$ cat src/rtl/game_pkg.sv
// Shared game-core definitions: default geometry/speeds, mapper FSM encoding,
// and the rounded fixed-point scale constants for the velocity mapper.
package game_pkg;

  localparam int MIN_VEL_DEF    = 400;
  localparam int MAX_VEL_DEF    = 600;
  localparam int PDL_HEIGHT_DEF = 96;

  typedef enum logic [1:0] {
    ST_IDLE = 2'd0,
    ST_MUL  = 2'd1,
    ST_SAT  = 2'd2
  } vrm_state_e;

  // x gain per px of hit offset, rounded to nearest in FRAC fractional bits
  function automatic int dx_const(input int min_vel, input int max_vel,
                                  input int pdl_h, input int frac);
    return (2 * (max_vel - min_vel) * (1 << frac) + pdl_h / 2) / pdl_h;
  endfunction

  function automatic int dy_const(input int max_vel, input int pdl_h, input int frac);
    return (2 * max_vel * (1 << frac) + pdl_h / 2) / pdl_h;
  endfunction

endpackage

$ cat src/rtl/shift_add_mul.sv
// Sequential LSB-first shift-add multiplier: B_W cycles after start, done
// pulses for one cycle with the full product on prod.
module shift_add_mul #(
  parameter int A_W = 11,
  parameter int B_W = 7
) (
  input  logic               clk,
  input  logic               rst,
  input  logic               start,
  input  logic [A_W-1:0]     a,
  input  logic [B_W-1:0]     b,
  output logic               done,
  output logic [A_W+B_W-1:0] prod
);

  localparam int P_W   = A_W + B_W;
  localparam int CNT_W = $clog2(B_W + 1);

  logic [P_W-1:0]   mcand_q, mcand_d;
  logic [B_W-1:0]   mplier_q, mplier_d;
  logic [P_W-1:0]   acc_q, acc_d;
  logic [CNT_W-1:0] cnt_q, cnt_d;
  logic             done_q, done_d;

  always_comb begin
    mcand_d  = mcand_q;
    mplier_d = mplier_q;
    acc_d    = acc_q;
    cnt_d    = cnt_q;
    done_d   = 1'b0;
    // a new start overrides anything still in flight
    if (start) begin
      mcand_d  = P_W'(a);
      mplier_d = b;
      acc_d    = '0;
      cnt_d    = CNT_W'(B_W);
    end else if (cnt_q != '0) begin
      acc_d    = acc_q + (mplier_q[0] ? mcand_q : '0);
      mcand_d  = mcand_q << 1;
      mplier_d = mplier_q >> 1;
      cnt_d    = cnt_q - CNT_W'(1);
      done_d   = (cnt_q == CNT_W'(1));
    end
  end

  always_ff @(posedge clk) begin
    if (rst) begin
      mcand_q  <= '0;
      mplier_q <= '0;
      acc_q    <= '0;
      cnt_q    <= '0;
      done_q   <= 1'b0;
    end else begin
      mcand_q  <= mcand_d;
      mplier_q <= mplier_d;
      acc_q    <= acc_d;
      cnt_q    <= cnt_d;
      done_q   <= done_d;
    end
  end

  assign done = done_q;
  assign prod = acc_q;

endmodule

$ cat src/rtl/velocity_ramp_mapper.sv
// Maps a paddle hit offset to new square x/y speeds and directions, with a
// rally speed ramp; products come from two shift-add multipliers run together.
module velocity_ramp_mapper
  import game_pkg::*;
#(
  parameter int MIN_VEL    = MIN_VEL_DEF,
  parameter int MAX_VEL    = MAX_VEL_DEF,
  parameter int PDL_HEIGHT = PDL_HEIGHT_DEF,
  parameter int HIT_W      = 7,
  parameter int FRAC       = 8,
  parameter int RAMP_STEP  = 20,
  parameter int RAMP_MAX   = 8,
  parameter int VEL_WIDTH  = $clog2(MAX_VEL + RAMP_STEP * RAMP_MAX + 1),
  parameter int RC_W       = $clog2(RAMP_MAX + 1)
) (
  input  logic                 clk_0,
  input  logic                 rst,
  input  logic                 paddle_hit,
  input  logic                 hit_side,
  input  logic                 hit_up,
  input  logic [HIT_W-1:0]     hit_y,
  input  logic                 sq_missed,
  input  logic                 game_over,
  input  logic                 game_startup,
  output logic [VEL_WIDTH-1:0] sq_xvel,
  output logic [VEL_WIDTH-1:0] sq_yvel,
  output logic                 sq_xdir,
  output logic                 sq_ydir,
  output logic [RC_W-1:0]      rally_cnt,
  output logic                 busy,
  output logic                 vel_valid,
  output logic                 hit_drop
);

  localparam int DX   = dx_const(MIN_VEL, MAX_VEL, PDL_HEIGHT, FRAC);
  localparam int DY   = dy_const(MAX_VEL, PDL_HEIGHT, FRAC);
  localparam int DX_W = $clog2(DX + 1);
  localparam int DY_W = $clog2(DY + 1);
  localparam int PX_W = DX_W + HIT_W;
  localparam int PY_W = DY_W + HIT_W;

  localparam logic [DX_W-1:0]      DX_V     = DX_W'(DX);
  localparam logic [DY_W-1:0]      DY_V     = DY_W'(DY);
  localparam logic [HIT_W-1:0]     HALF_H   = HIT_W'(PDL_HEIGHT / 2);
  localparam logic [RC_W-1:0]      RC_MAX   = RC_W'(RAMP_MAX);
  localparam logic [VEL_WIDTH-1:0] VEL_BASE = VEL_WIDTH'(MIN_VEL);
  localparam logic [31:0]          VMAX     = 32'((1 << VEL_WIDTH) - 1);

  vrm_state_e           state_q, state_d;
  logic [VEL_WIDTH-1:0] xvel_q, xvel_d, yvel_q, yvel_d;
  logic                 xdir_q, xdir_d, ydir_q, ydir_d;
  logic [RC_W-1:0]      rally_q, rally_d, r_q, r_d;
  logic                 side_q, side_d, up_q, up_d;
  logic                 busy_q, busy_d, vv_q, vv_d, drop_q, drop_d;

  logic                 base_evt, mul_start, mul_done, mul_done_y;
  logic [HIT_W-1:0]     hy_c;
  logic [PX_W-1:0]      px;
  logic [PY_W-1:0]      py;
  logic [31:0]          x_sum, y_sum;

  assign base_evt = sq_missed | game_over | game_startup;
  assign hy_c     = (hit_y > HALF_H) ? HALF_H : hit_y;
  assign x_sum    = 32'(MIN_VEL) + 32'(RAMP_STEP) * 32'(r_q) + 32'(px >> FRAC);
  assign y_sum    = 32'(py >> FRAC);

  shift_add_mul #(.A_W(DX_W), .B_W(HIT_W)) u_mul_x (
    .clk(clk_0), .rst(rst), .start(mul_start), .a(DX_V), .b(hy_c),
    .done(mul_done), .prod(px)
  );

  shift_add_mul #(.A_W(DY_W), .B_W(HIT_W)) u_mul_y (
    .clk(clk_0), .rst(rst), .start(mul_start), .a(DY_V), .b(hy_c),
    .done(mul_done_y), .prod(py)
  );

  always_comb begin
    state_d   = state_q;
    xvel_d    = xvel_q;
    yvel_d    = yvel_q;
    xdir_d    = xdir_q;
    ydir_d    = ydir_q;
    rally_d   = rally_q;
    r_d       = r_q;
    side_d    = side_q;
    up_d      = up_q;
    busy_d    = busy_q;
    vv_d      = 1'b0;
    drop_d    = 1'b0;
    mul_start = 1'b0;
    // a base event silently swallows a coincident hit and any in-flight result
    if (base_evt) begin
      state_d = ST_IDLE;
      busy_d  = 1'b0;
      xvel_d  = VEL_BASE;
      yvel_d  = VEL_BASE;
      rally_d = '0;
    end else begin
      if (paddle_hit && state_q != ST_IDLE) drop_d = 1'b1;
      unique case (state_q)
        ST_IDLE: if (paddle_hit) begin
          mul_start = 1'b1;
          r_d       = rally_q;
          side_d    = hit_side;
          up_d      = hit_up;
          busy_d    = 1'b1;
          state_d   = ST_MUL;
        end
        ST_MUL: if (mul_done) state_d = ST_SAT;
        ST_SAT: begin
          xvel_d  = (x_sum > VMAX) ? VMAX[VEL_WIDTH-1:0] : x_sum[VEL_WIDTH-1:0];
          yvel_d  = (y_sum > VMAX) ? VMAX[VEL_WIDTH-1:0] : y_sum[VEL_WIDTH-1:0];
          xdir_d  = ~side_q;
          ydir_d  = ~up_q;
          rally_d = (r_q >= RC_MAX) ? RC_MAX : r_q + RC_W'(1);
          vv_d    = 1'b1;
          busy_d  = 1'b0;
          state_d = ST_IDLE;
        end
        default: state_d = ST_IDLE;
      endcase
    end
  end

  always_ff @(posedge clk_0) begin
    if (rst) begin
      state_q <= ST_IDLE;
      xvel_q  <= VEL_BASE;
      yvel_q  <= VEL_BASE;
      xdir_q  <= 1'b1;
      ydir_q  <= 1'b1;
      rally_q <= '0;
      r_q     <= '0;
      side_q  <= 1'b0;
      up_q    <= 1'b0;
      busy_q  <= 1'b0;
      vv_q    <= 1'b0;
      drop_q  <= 1'b0;
    end else begin
      state_q <= state_d;
      xvel_q  <= xvel_d;
      yvel_q  <= yvel_d;
      xdir_q  <= xdir_d;
      ydir_q  <= ydir_d;
      rally_q <= rally_d;
      r_q     <= r_d;
      side_q  <= side_d;
      up_q    <= up_d;
      busy_q  <= busy_d;
      vv_q    <= vv_d;
      drop_q  <= drop_d;
    end
  end

  assign sq_xvel   = xvel_q;
  assign sq_yvel   = yvel_q;
  assign sq_xdir   = xdir_q;
  assign sq_ydir   = ydir_q;
  assign rally_cnt = rally_q;
  assign busy      = busy_q;
  assign vel_valid = vv_q;
  assign hit_drop  = drop_q;

endmodule

$ cat config.mk
export PLATFORM = ihp-sg13g2
export DESIGN_NAME = velocity_ramp_mapper
export DESIGN_NICKNAME = d
export VERILOG_FILES = /design/src/rtl/game_pkg.sv /design/src/rtl/shift_add_mul.sv /design/src/rtl/velocity_ramp_mapper.sv
export SDC_FILE = /design/constraint.sdc
export NUM_CORES = 1
export LEC_CHECK = 0
export BUFFER_PORTS_ARGS = -buffer_cell sg13g2_buf_2
export CORE_MARGIN = 25
export CORE_UTILIZATION = 35
export CTS_CLUSTER_DIAMETER = 100
export DETAILED_ROUTE_END_ITERATION = 7
export PLACE_DENSITY = 0.57
export SYNTH_ARGS = -nofsm -noshare
export SYNTH_HDL_FRONTEND = slang
export SYNTH_SLANG_ARGS = --single-unit
$ cat constraint.sdc
create_clock -name clk_0 -period 3.25 [get_ports clk_0]
set_clock_uncertainty 0.15 [all_clocks]
set_input_delay 0.325 -clock clk_0 [delete_from_list [all_inputs] [get_ports clk_0]]
set_output_delay 0.325 -clock clk_0 [all_outputs]
set_load 0.1 [all_outputs]
==> reports/results.tsv, run 1 <==
metric	value	unit
status	complete, but fails checks	
violations	fanout limit	
clock_latency	370	ps
start_util	35.4	%
rsz0062_at_grt	no	
max_cap_violations	0	
track_usage	5.37	%
max_freq	390	MHz
die_h	241	microns
critPathMostFrequentCell	a221oi_1	
dieArea	57900	sq um
finalCritPeriodShare	78.9	%
fanout_violations	1	
path_max_fanout	8	
layout.cells.non_filler	1096	
critPathTopFamily	compound AO/OA/AOI/OAI gates	
switching_power	675	uW
grt-ovfl-total	0	
pwr-share-clk	49.7	%
die_x	241	microns
drive_above_1_share	9.03	%
cts_tree	built	
synth_comb_area_leader	simple AND/OR/NAND/NOR gates	
clockRootBuffer	buf_8	
first_pass_iters	4	
synth_top_area_share	44.6	%
worst_pin_slew	448	ps
yosysWarnings	1	
maxSlewViolCount	0	
synthToLayoutAreaGrowth	20.6	%
critPathRequiredTime	3350	ps
synthXorXnorAreaFrac	7.07	%
crit_chain	and2_1 -> a221oi_1 -> nor3_1 -> a221oi_1 -> nor2_2 -> a21oi_1 -> a221oi_1 -> buf_1 -> o21ai_1 -> o21ai_1 -> or3_1 -> a221oi_1 -> nor3_1 -> mux2_1	
final_common_cell	nand2_1	
numPortBuffers	43	
cts_setup_buffers	0	
cp.arrival	2660	ps
final.setup.tns	0	ps
holdBufCountCts	6	
synth.mux.area_fraction	0.143	%
postSynthCellCount	900	
drt_wl_total	22.9	mm
final_cell_mix	nand2_1, dfrbpq_1, tiehi, nor2_1, a21oi_1	
synthFlopType	dfrbpq_1	
design.core.area	35900	sq um
wl_per_cell	20.9	microns
synth.largest_area_cell	dfrbpq_1	
taps	0	
via_count	6121	
diodes	0	
fp-row-count	50	
ios	44	
dp_hpwl	17.1	mm
synthSimpleGateAreaFrac	25.0	%
antenna_found_initial	0	
setup_viol	0	
yosys_register_bits	116	
cts_buffer_depth	3	
drt_iter0_markers	281	
h-tree-depth	5	
period_needed	2560	ps
finalHoldViolCount	0	
grt_start_max_net_pins	17	
gp_congestion	0.496	
cp_slowest_stage_delay	270	ps
cts-resized-gates	0	
finalNetCount	1101	
min_path_type	in -> reg	
cts_buffers	49	
via_per_inst	5.58	
p_leak	1340	nW
syn_area	12700	sq um
ys_seq_area_share	44.6	%
ant_nets	0	
p_sw_share	16.4	%
ys_top_cells_by_area	dfrbpq_1, nand2_1, a21oi_1	
seqPwrFrac	47.5	%
ys_types	35	
place_area	13700	sq um
cts.sinks	116	
post-route-cell-area	15400	sq um
max_slew_margin	82.1	%
cts.clk_slew.worst_paths	20	ps
pwr-share-comb	2.9	%
placedCellCount	1029	
crit_type	reg -> reg	
endpoint_kind	register	
power.internal	3.45	mW
grt_pass1_wl	37.3	mm
synth_compound_area_share	16.7	%
worst-path-buf-inv	1	
p_per_area	269	nW/um^2
worstSetupStartpointType	register	
slowest_stage	a221oi_1	
avgSynthCellArea	14.1	sq um
grt_pass1_vias	6141	
drc	0	
ir_drop	5.60	mV
metal layers:
layer | up-vias | wire, microns | track usage, %
Metal1 | 3350 | - | -
Metal2 | 2709 | 12400 | 13.3
Metal3 | 62 | 10100 | 8.63
Metal4 | 0 | 333 | 0
Metal5 | - | 0 | 0
cell type report:
cell class | instances | area [sq um]
Fill cell | 2302 | 20600
Multi-Input combinational cell | 671 | 6230
Sequential cell | 116 | 5680
Clock buffer | 49 | 1500
Timing Repair Buffer | 101 | 865
Tie cell | 116 | 842
Inverter | 31 | 171
Clock inverter | 12 | 65.3
registers in the layout, indices dropped and copies added (netlist names), 2 cells and up:
name and cells:
u_mul_x.mcand_q 18, u_mul_x.prod 18, u_mul_y.mcand_q 12, u_mul_y.prod 12
sq_xvel 10, sq_yvel 10, u_mul_x.mplier_q 6, u_mul_y.mplier_q 6
r_q 4, rally_cnt 4, u_mul_x.cnt_q 3, u_mul_y.cnt_q 3
state_q 2
cell families after synthesis:
| kind of cell | after synthesis |
|---|---|
| and+or+nand+nor | 388 |
| muxes | 1 |
| AOI/OAI and AO/OA | 220 |
| buffers and inverters | 112 |
| other | 1 |
| DFF | 116 |
| xor gates and xnor gates | 62 |
power groups by stage:
stage	registers [mW]	clock network, mW	logic, mW
detailed placement	1.97	0	0.113
finish	1.96	2.05	0.118
floorplan	1.97	0	0.0851
global placement	1.97	0	0.113
CTS	1.96	2.08	0.118
global route	1.96	2.17	0.136
synth_stat cells, types with 2 or more instances:
cell type and instances:
a21o_1 10, a21oi_1 97, a221oi_1 11, a22oi_1 18
and2_1 27, and3_1 5, buf_1 74, buf_4 5
dfrbpq_1 116, inv_1 30, nand2_1 137, nand2b_1 19
nand3_1 22, nand3b_1 4, nor2_1 106, nor2_2 2
nor2b_1 7, nor3_1 34, nor4_1 5, o21ai_1 83
or2_1 8, or3_1 7, xnor2_1 43, xor2_1 19
worst paths after layout:
check / startpoint / endpoint / slack [ps] / cells past startpoint
min reg2reg: sq_yvel[8] / sq_yvel[8] / 130 / 2
min: hit_y[0] / u_mul_y.mplier_q[0] / 30 / 3
max: u_mul_y.mcand_q[7] / u_mul_y.prod[18] / 690 / 14
max reg2reg: u_mul_y.mcand_q[7] / u_mul_y.prod[18] / 690 / 14
per-stage QoR:
stage | util (%) | power [mW] | hold WS [ps] | setup WS, ps
floorplan | - | 2.05 | 111 | 1110
global placement | 38.1 | 2.09 | 125 | 740
detailed placement | 38.1 | 2.09 | 127 | 705
CTS | 42.7 | 4.16 | 17.1 | 689
finish | 42.7 | 4.13 | 33.8 | 686
global route | 42.7 | 4.26 | 13.6 | 411
tightest hold or removal path: stages:
cell     delay (ps)
buf_2            60
nand2_1          70
o21ai_1          60
No activity file was read; power rests on OpenSTA's default activity.
==> inputs of run 2 (changes only) <==
Clock period 3.25 ns to 2.44 ns, I/O delays scaled along.
==> run 2 against run 1 <==
Effect of this change: the flow still finishes with violations (fanout limit); critical path type unchanged; sequential share of layout area down 0.92 points; clock-buffer cell count unchanged; fmax up 13%; critical endpoint unchanged; global-route usage up 0.063 points; flip-flop and latch count unchanged; non-clock buffer count up 35; combinational power up 42%.
==> reports/results.tsv, run 2 (synthesis gave the netlist of run 1 again) <==
metric	value	unit	change
cts.sinks	116		unchanged
ant_nets	0		unchanged
via_count	6271		was 6121
max_slew_margin	84.9	%	was 82.1%
cts.clk_slew.worst_paths	20	ps	about the same
critPathLaunch	u_mul_y.mcand_q[8]		was u_mul_y.mcand_q[7]
finalHoldViolCount	0		unchanged
grt_pass1_vias	6243		was 6141
drc	0		unchanged
final_cell_mix	nand2_1, tiehi, dfrbpq_1, nor2_1, a21oi_1		was nand2_1, dfrbpq_1, tiehi, nor2_1, a21oi_1
regToRegSetupSlack	160	ps	was 690 ps
gp_congestion	0.496		about the same
finalCritPeriodShare	93.4	%	was 78.9%
diodes	0		unchanged
start_util	35.4	%	unchanged
fp-row-count	50		unchanged
grt_use_metal4	0	%	unchanged
max_cap_violations	0		unchanged
grtUsagemetal2	13.6	%	was 13.3%
reg2reg_depth	15		was 14
grtUsagemetal3	8.64	%	was 8.63%
path_max_fanout	8		unchanged
ios	44		unchanged
numPortBuffers	43		unchanged
r2r_start	u_mul_y.mcand_q[8]		was u_mul_y.mcand_q[7]
violations	fanout limit		unchanged
dieArea	57900	sq um	unchanged
critPathRequiredTime	2540	ps	was 3350 ps
synthToLayoutAreaGrowth	23.8	%	was 20.6%
drt_iter0_markers	251		was 281
die_x	241	microns	unchanged
cts_buffers	49		unchanged
cp.arrival	2380	ps	was 2660 ps
h-tree-depth	5		unchanged
clockRootBuffer	buf_8		unchanged
final_common_cell	nand2_1		unchanged
via_per_inst	5.54		was 5.58
dp_hpwl	17.5	mm	was 17.1 mm
ir_drop	7.94	mV	was 5.60 mV
crit_type	reg -> reg		unchanged
setup_viol	0		unchanged
drive_above_1_share	11.1	%	was 9.03%
p_leak	1330	nW	was 1340 nW
rsz0062_at_grt	yes		was no
final.setup.tns	0	ps	unchanged
hold_slack	33.0	ps	was 33.8 ps
slowest_stage	dfrbpq_2		was a221oi_1
antenna_found_initial	0		unchanged
taps	0		unchanged
holdPathEnd	u_mul_y.mplier_q[4]		was u_mul_y.mplier_q[0]
min_from	hit_y[4]		was hit_y[0]
design.core.area	35900	sq um	unchanged
cp_slowest_stage_delay	190	ps	was 270 ps
period_needed	2280	ps	was 2560 ps
crit_chain	or2_1 -> a221oi_1 -> buf_2 -> o21ai_1 -> a221oi_1 -> nor2_2 -> o21ai_1 -> a221oi_1 -> buf_2 -> a221oi_1 -> o21ai_1 -> or3_1 -> a221oi_1 -> nor3_2 -> mux2_1		was and2_1 -> a221oi_1 -> nor3_1 -> a221oi_1 -> nor2_2 -> a21oi_1 -> a221oi_1 -> buf_1 -> o21ai_1 -> o21ai_1 -> or3_1 -> a221oi_1 -> nor3_1 -> mux2_1
worst_pin_slew	378	ps	was 448 ps
maxSlewViolCount	0		unchanged
first_pass_iters	4		unchanged
fanout_violations	1		unchanged
wl_per_cell	20.8	microns	was 20.9 microns
critPathTopFamily	compound AO/OA/AOI/OAI gates		unchanged
endpoint_kind	register		unchanged
finalNetCount	1136		was 1101
status	complete, but fails checks		unchanged
max_freq	439	MHz	was 390 MHz
p_per_area	350	nW/um^2	was 269 nW/um^2
critPathMostFrequentCell	a221oi_1		unchanged
r2r-end	u_mul_y.prod[18]		unchanged
grt.busiest_layer	Metal2		unchanged
grt_start_max_net_pins	17		unchanged
drt_wl_total	23.6	mm	was 22.9 mm
power	5.51	mW	was 4.13 mW
cts_buffer_depth	3		unchanged
min_path_type	in -> reg		unchanged
cts_tree	built		unchanged
clock_latency	370	ps	about the same
worst-path-buf-inv	2		was 1
hold_depth	4		was 3
track_usage	5.44	%	was 5.37%
worstSetupStartpointType	register		unchanged
grt_pass1_wl	37.7	mm	was 37.3 mm
die_h	241	microns	unchanged
grt-ovfl-total	0		unchanged
run 2: cell types whose count changed in the layout (fill, tap and decap cells not counted), sizes merged:
cell / delta
buf: +30
dlygate4sd3: +5
run 2: repair_timing:
| item | 4_1_cts | 5_1_grt |
|---|---|---|
| setup endpoints to repair | 1 | 15 |
| setup buffers | 1 | 15 |
| hold buffers | 11 | 0 |
| hold endpoints to repair | 17 | 0 |
| pin swaps | 1 | 24 |
| resized for setup | 0 | 18 |
run 2: final cells by class:
class / count / area, sq um
repair buffers: 136 / 1210
clock buffers: 49 / 1500
fillers: 2257 / 20200
inverters: 31 / 171
clock inverters: 12 / 65.3
tie cells: 116 / 842
flip-flops and latches: 116 / 5690
multi-input cells: 671 / 6280
run 2: report_power, final:
part | switching, mW | internal (mW) | total [mW]
Clock | 0.776 | 1.95 | 2.73
Combinational | 0.114 | 0.0540 | 0.168
Sequential | 0.0158 | 2.59 | 2.61
Total | 0.906 | 4.60 | 5.51
run 2: how the worst max path moves through the flow:
stage / to / slack, ps / cells past startpoint
after detailed placement: u_mul_y.prod[18] / 30 / 14
after floorplan: u_mul_y.prod[18] / 300 / 14
final: u_mul_y.prod[18] / 160 / 15
after CTS: u_mul_x.prod[16] / 50 / 13
after global placement: u_mul_y.prod[16] / 110 / 15
after global routing: u_mul_y.prod[18] / -50 / 15
run 2: per-stage QoR:
step / cells / instance area, sq um / worst slack (ps) / util (%)
2_1_floorplan: 1015 / 13600 / 300 / -
3_3_place_gp: 1043 / 13800 / 106 / 38.4
3_5_place_dp: 1043 / 13800 / 28.0 / 38.4
4_1_cts: 1116 / 15600 / 52.2 / 43.3
5_1_grt: 1131 / 15800 / -45.9 / 43.9
6_report: 1131 / 15800 / 162 / 43.9
run 2: routing by layer:
layer	vias to the layer above	part of all wire (%)	wire, microns
Metal1	3423	-	-
Metal2	2761	55	13000
Metal3	87	43	10200
Metal4	0	1.6	372
Metal5	-	0	0
run 2: worst min-delay path: cells and delay by family:
| family | cells | cell delay [ps] |
|---|---|---|
| AO/OA/AOI/OAI | 1 | 40 |
| buffers and inverters | 1 | 60 |
| AND/OR/NAND/NOR | 2 | 140 |
==> inputs of run 3 (changes only) <==
Settings changed: CELL_PAD_IN_SITES_DETAIL_PLACEMENT from default to 0, CELL_PAD_IN_SITES_GLOBAL_PLACEMENT from default to 1, PLACE_DENSITY 0.57 to 0.68.
==> run 3 against run 2 <==
Effect of this change: the flow still finishes with violations (fanout limit); final cell count shrank 0.27%; via count shrank 1.1%; register-to-register slack lost 130 ps; worst setup slack lost 130 ps; sequential share of layout area grew 0.26 points; critical path type unchanged; largest cell class unchanged; highest routed layer is now Metal5.
==> reports/results.tsv, run 3 (synthesis gave the netlist of run 1 again) <==
metric	value	unit	change
die_h	241	microns	unchanged
via_per_inst	5.50		was 5.54
layout.cells.non_filler	1128		was 1131
cts.clk_slew.worst_paths	30	ps	was 20 ps
finalHoldViolCount	0		unchanged
finalNetCount	1133		was 1136
min_path_type	in -> reg		unchanged
slowest_stage	a221oi_1		was dfrbpq_2
regToRegSetupSlack	30	ps	was 160 ps
wl_per_cell	20.5	microns	was 20.8 microns
fillers	2266		was 2257
cts_buffer_depth	3		unchanged
crit_type	reg -> reg		unchanged
cts_buffers	49		unchanged
seq_area	5690	sq um	unchanged
status	complete, but fails checks		unchanged
diodes	0		unchanged
first_pass_iters	5		was 4
drt_iter0_markers	285		was 251
endpoint_kind	register		unchanged
placedCellCount	1047		was 1043
start_util	35.4	%	unchanged
r2r_start	u_mul_y.mcand_q[8]		unchanged
design.core.area	35900	sq um	unchanged
maxSlewViolCount	0		unchanged
grt_pass1_vias	6232		was 6243
clock_latency	370	ps	about the same
synthToLayoutAreaGrowth	22.9	%	was 23.8%
cp_slowest_stage_delay	240	ps	was 190 ps
drc	0		unchanged
die_x	241	microns	unchanged
p_leak	1340	nW	was 1330 nW
path_max_fanout	7		was 8
violations	fanout limit		unchanged
final.setup.tns	0	ps	unchanged
critPathMostFrequentCell	a221oi_1		unchanged
numPortBuffers	43		unchanged
drive_above_1_share	9.57	%	was 11.1%
cts_tree	built		unchanged
utilization	43.6	%	was 43.9%
ir_drop	9.22	mV	was 7.94 mV
critPathRequiredTime	2540	ps	about the same
final_common_cell	nand2_1		unchanged
r2r-end	u_mul_y.prod[18]		unchanged
antenna_found_initial	0		unchanged
top_layer	Metal5		was Metal4
dr_wl_metal4	286	microns	was 372 microns
final_cell_mix	nand2_1, tiehi, dfrbpq_1, nor2_1, a21oi_1		unchanged
ant_nets	0		unchanged
max_slew_margin	78.1	%	was 84.9%
cp.arrival	2500	ps	was 2380 ps
track_usage	5.31	%	was 5.44%
dr_wl_metal3	10.4	mm	was 10.2 mm
worstSetupStartpointType	register		unchanged
fanout_violations	1		unchanged
gp_congestion	0.509		was 0.496
via_count	6199		was 6271
reg2reg_depth	14		was 15
grt_start_max_net_pins	17		unchanged
fp-row-count	50		unchanged
clockRootBuffer	buf_8		unchanged
drt_wl_total	23.1	mm	was 23.6 mm
worst_pin_slew	550	ps	was 378 ps
multi_input_area	6240	sq um	was 6280 sq um
rsz0062_at_grt	yes		unchanged
grt_pass1_wl	37.0	mm	was 37.7 mm
dp_hpwl	17.5	mm	about the same
ios	44		unchanged
period_needed	2410	ps	was 2280 ps
dieArea	57900	sq um	unchanged
taps	0		unchanged
finalCritPeriodShare	98.6	%	was 93.4%
cts.sinks	116		unchanged
max_freq	416	MHz	was 439 MHz
p_per_area	351	nW/um^2	was 350 nW/um^2
h-tree-depth	5		unchanged
cp-endpoint	u_mul_y.prod[18]		unchanged
critPathLaunch	u_mul_y.mcand_q[8]		unchanged
wirelength_metal2	12.4	mm	was 13.0 mm
crit_chain	or2_1 -> a221oi_1 -> o21ai_1 -> a221oi_1 -> nor2_2 -> o21ai_1 -> a221oi_1 -> buf_2 -> o21ai_1 -> a21oi_2 -> or3_1 -> a221oi_1 -> nor3_1 -> mux2_1		was or2_1 -> a221oi_1 -> buf_2 -> o21ai_1 -> a221oi_1 -> nor2_2 -> o21ai_1 -> a221oi_1 -> buf_2 -> a221oi_1 -> o21ai_1 -> or3_1 -> a221oi_1 -> nor3_2 -> mux2_1
setup_viol	0		unchanged
grt-ovfl-total	0		unchanged
max_cap_violations	0		unchanged
[run 3: cell types whose count changed in the layout (fill, tap and decap cells not counted), sizes merged]
cell	change
dlygate4sd3	-3
[run 3: through the flow]
step	power, mW	setup slack, ps	area (sq um)	hold WS, ps
after floorplan	2.73	300	13600	111
after global placement	2.78	80.1	13800	124
after detailed placement	2.78	28.9	13800	126
after CTS	5.54	27.2	15500	11.4
after global routing	5.67	-141	15600	8.66
final	5.49	34.7	15600	24.6
[run 3: how the worst min path moves through the flow]
| stage | start | to | cells after the start |
|---|---|---|---|
| 6_report | hit_y[6] | u_mul_y.mplier_q[5] | 3 |
| 5_1_grt | hit_y[6] | u_mul_y.mplier_q[5] | 3 |
| 4_1_cts | hit_y[6] | u_mul_y.mplier_q[5] | 3 |
| 3_5_place_dp | sq_yvel[5] | sq_yvel[5] | 2 |
| 3_3_place_gp | sq_yvel[8] | sq_yvel[8] | 2 |
| 2_1_floorplan | u_mul_x.done | state_q[1] | 2 |
[run 3: layer usage]
metal	up-vias	GRT usage, %
Metal1	3421	-
Metal2	2727	12.9
Metal3	49	8.77
Metal4	2	0.00749
Metal5	-	0
[run 3: repair_timing]
item                       CTS  global route
hold buffers                 8             0
setup buffers                0            12
resized for setup            0             5
setup endpoints to repair    0            14
hold endpoints to repair    12             0
[run 3: critical path: cells and delay by family, from the launching register on]
family / cells / cell delay, ps
muxes: 1 / 140
buffers and inverters: 1 / 130
DFF: 1 / 190
AOI/OAI and AO/OA: 8 / 1240
and+or+nand+nor: 4 / 430
[run 3: report_power, final]
group / internal [mW] / switching [mW]
Clock: 1.95 / 0.765
Combinational: 0.0510 / 0.112
Sequential: 2.59 / 0.0163
[run 3: cell type report]
type	instances	area share (%)
multi-input cells	671	39.9
flip-flops and latches	116	36.3
clock buffers	49	9.61
repair buffers	133	7.28
tie cells	116	5.38
inverters	31	1.09
clock inverters	12	0.417
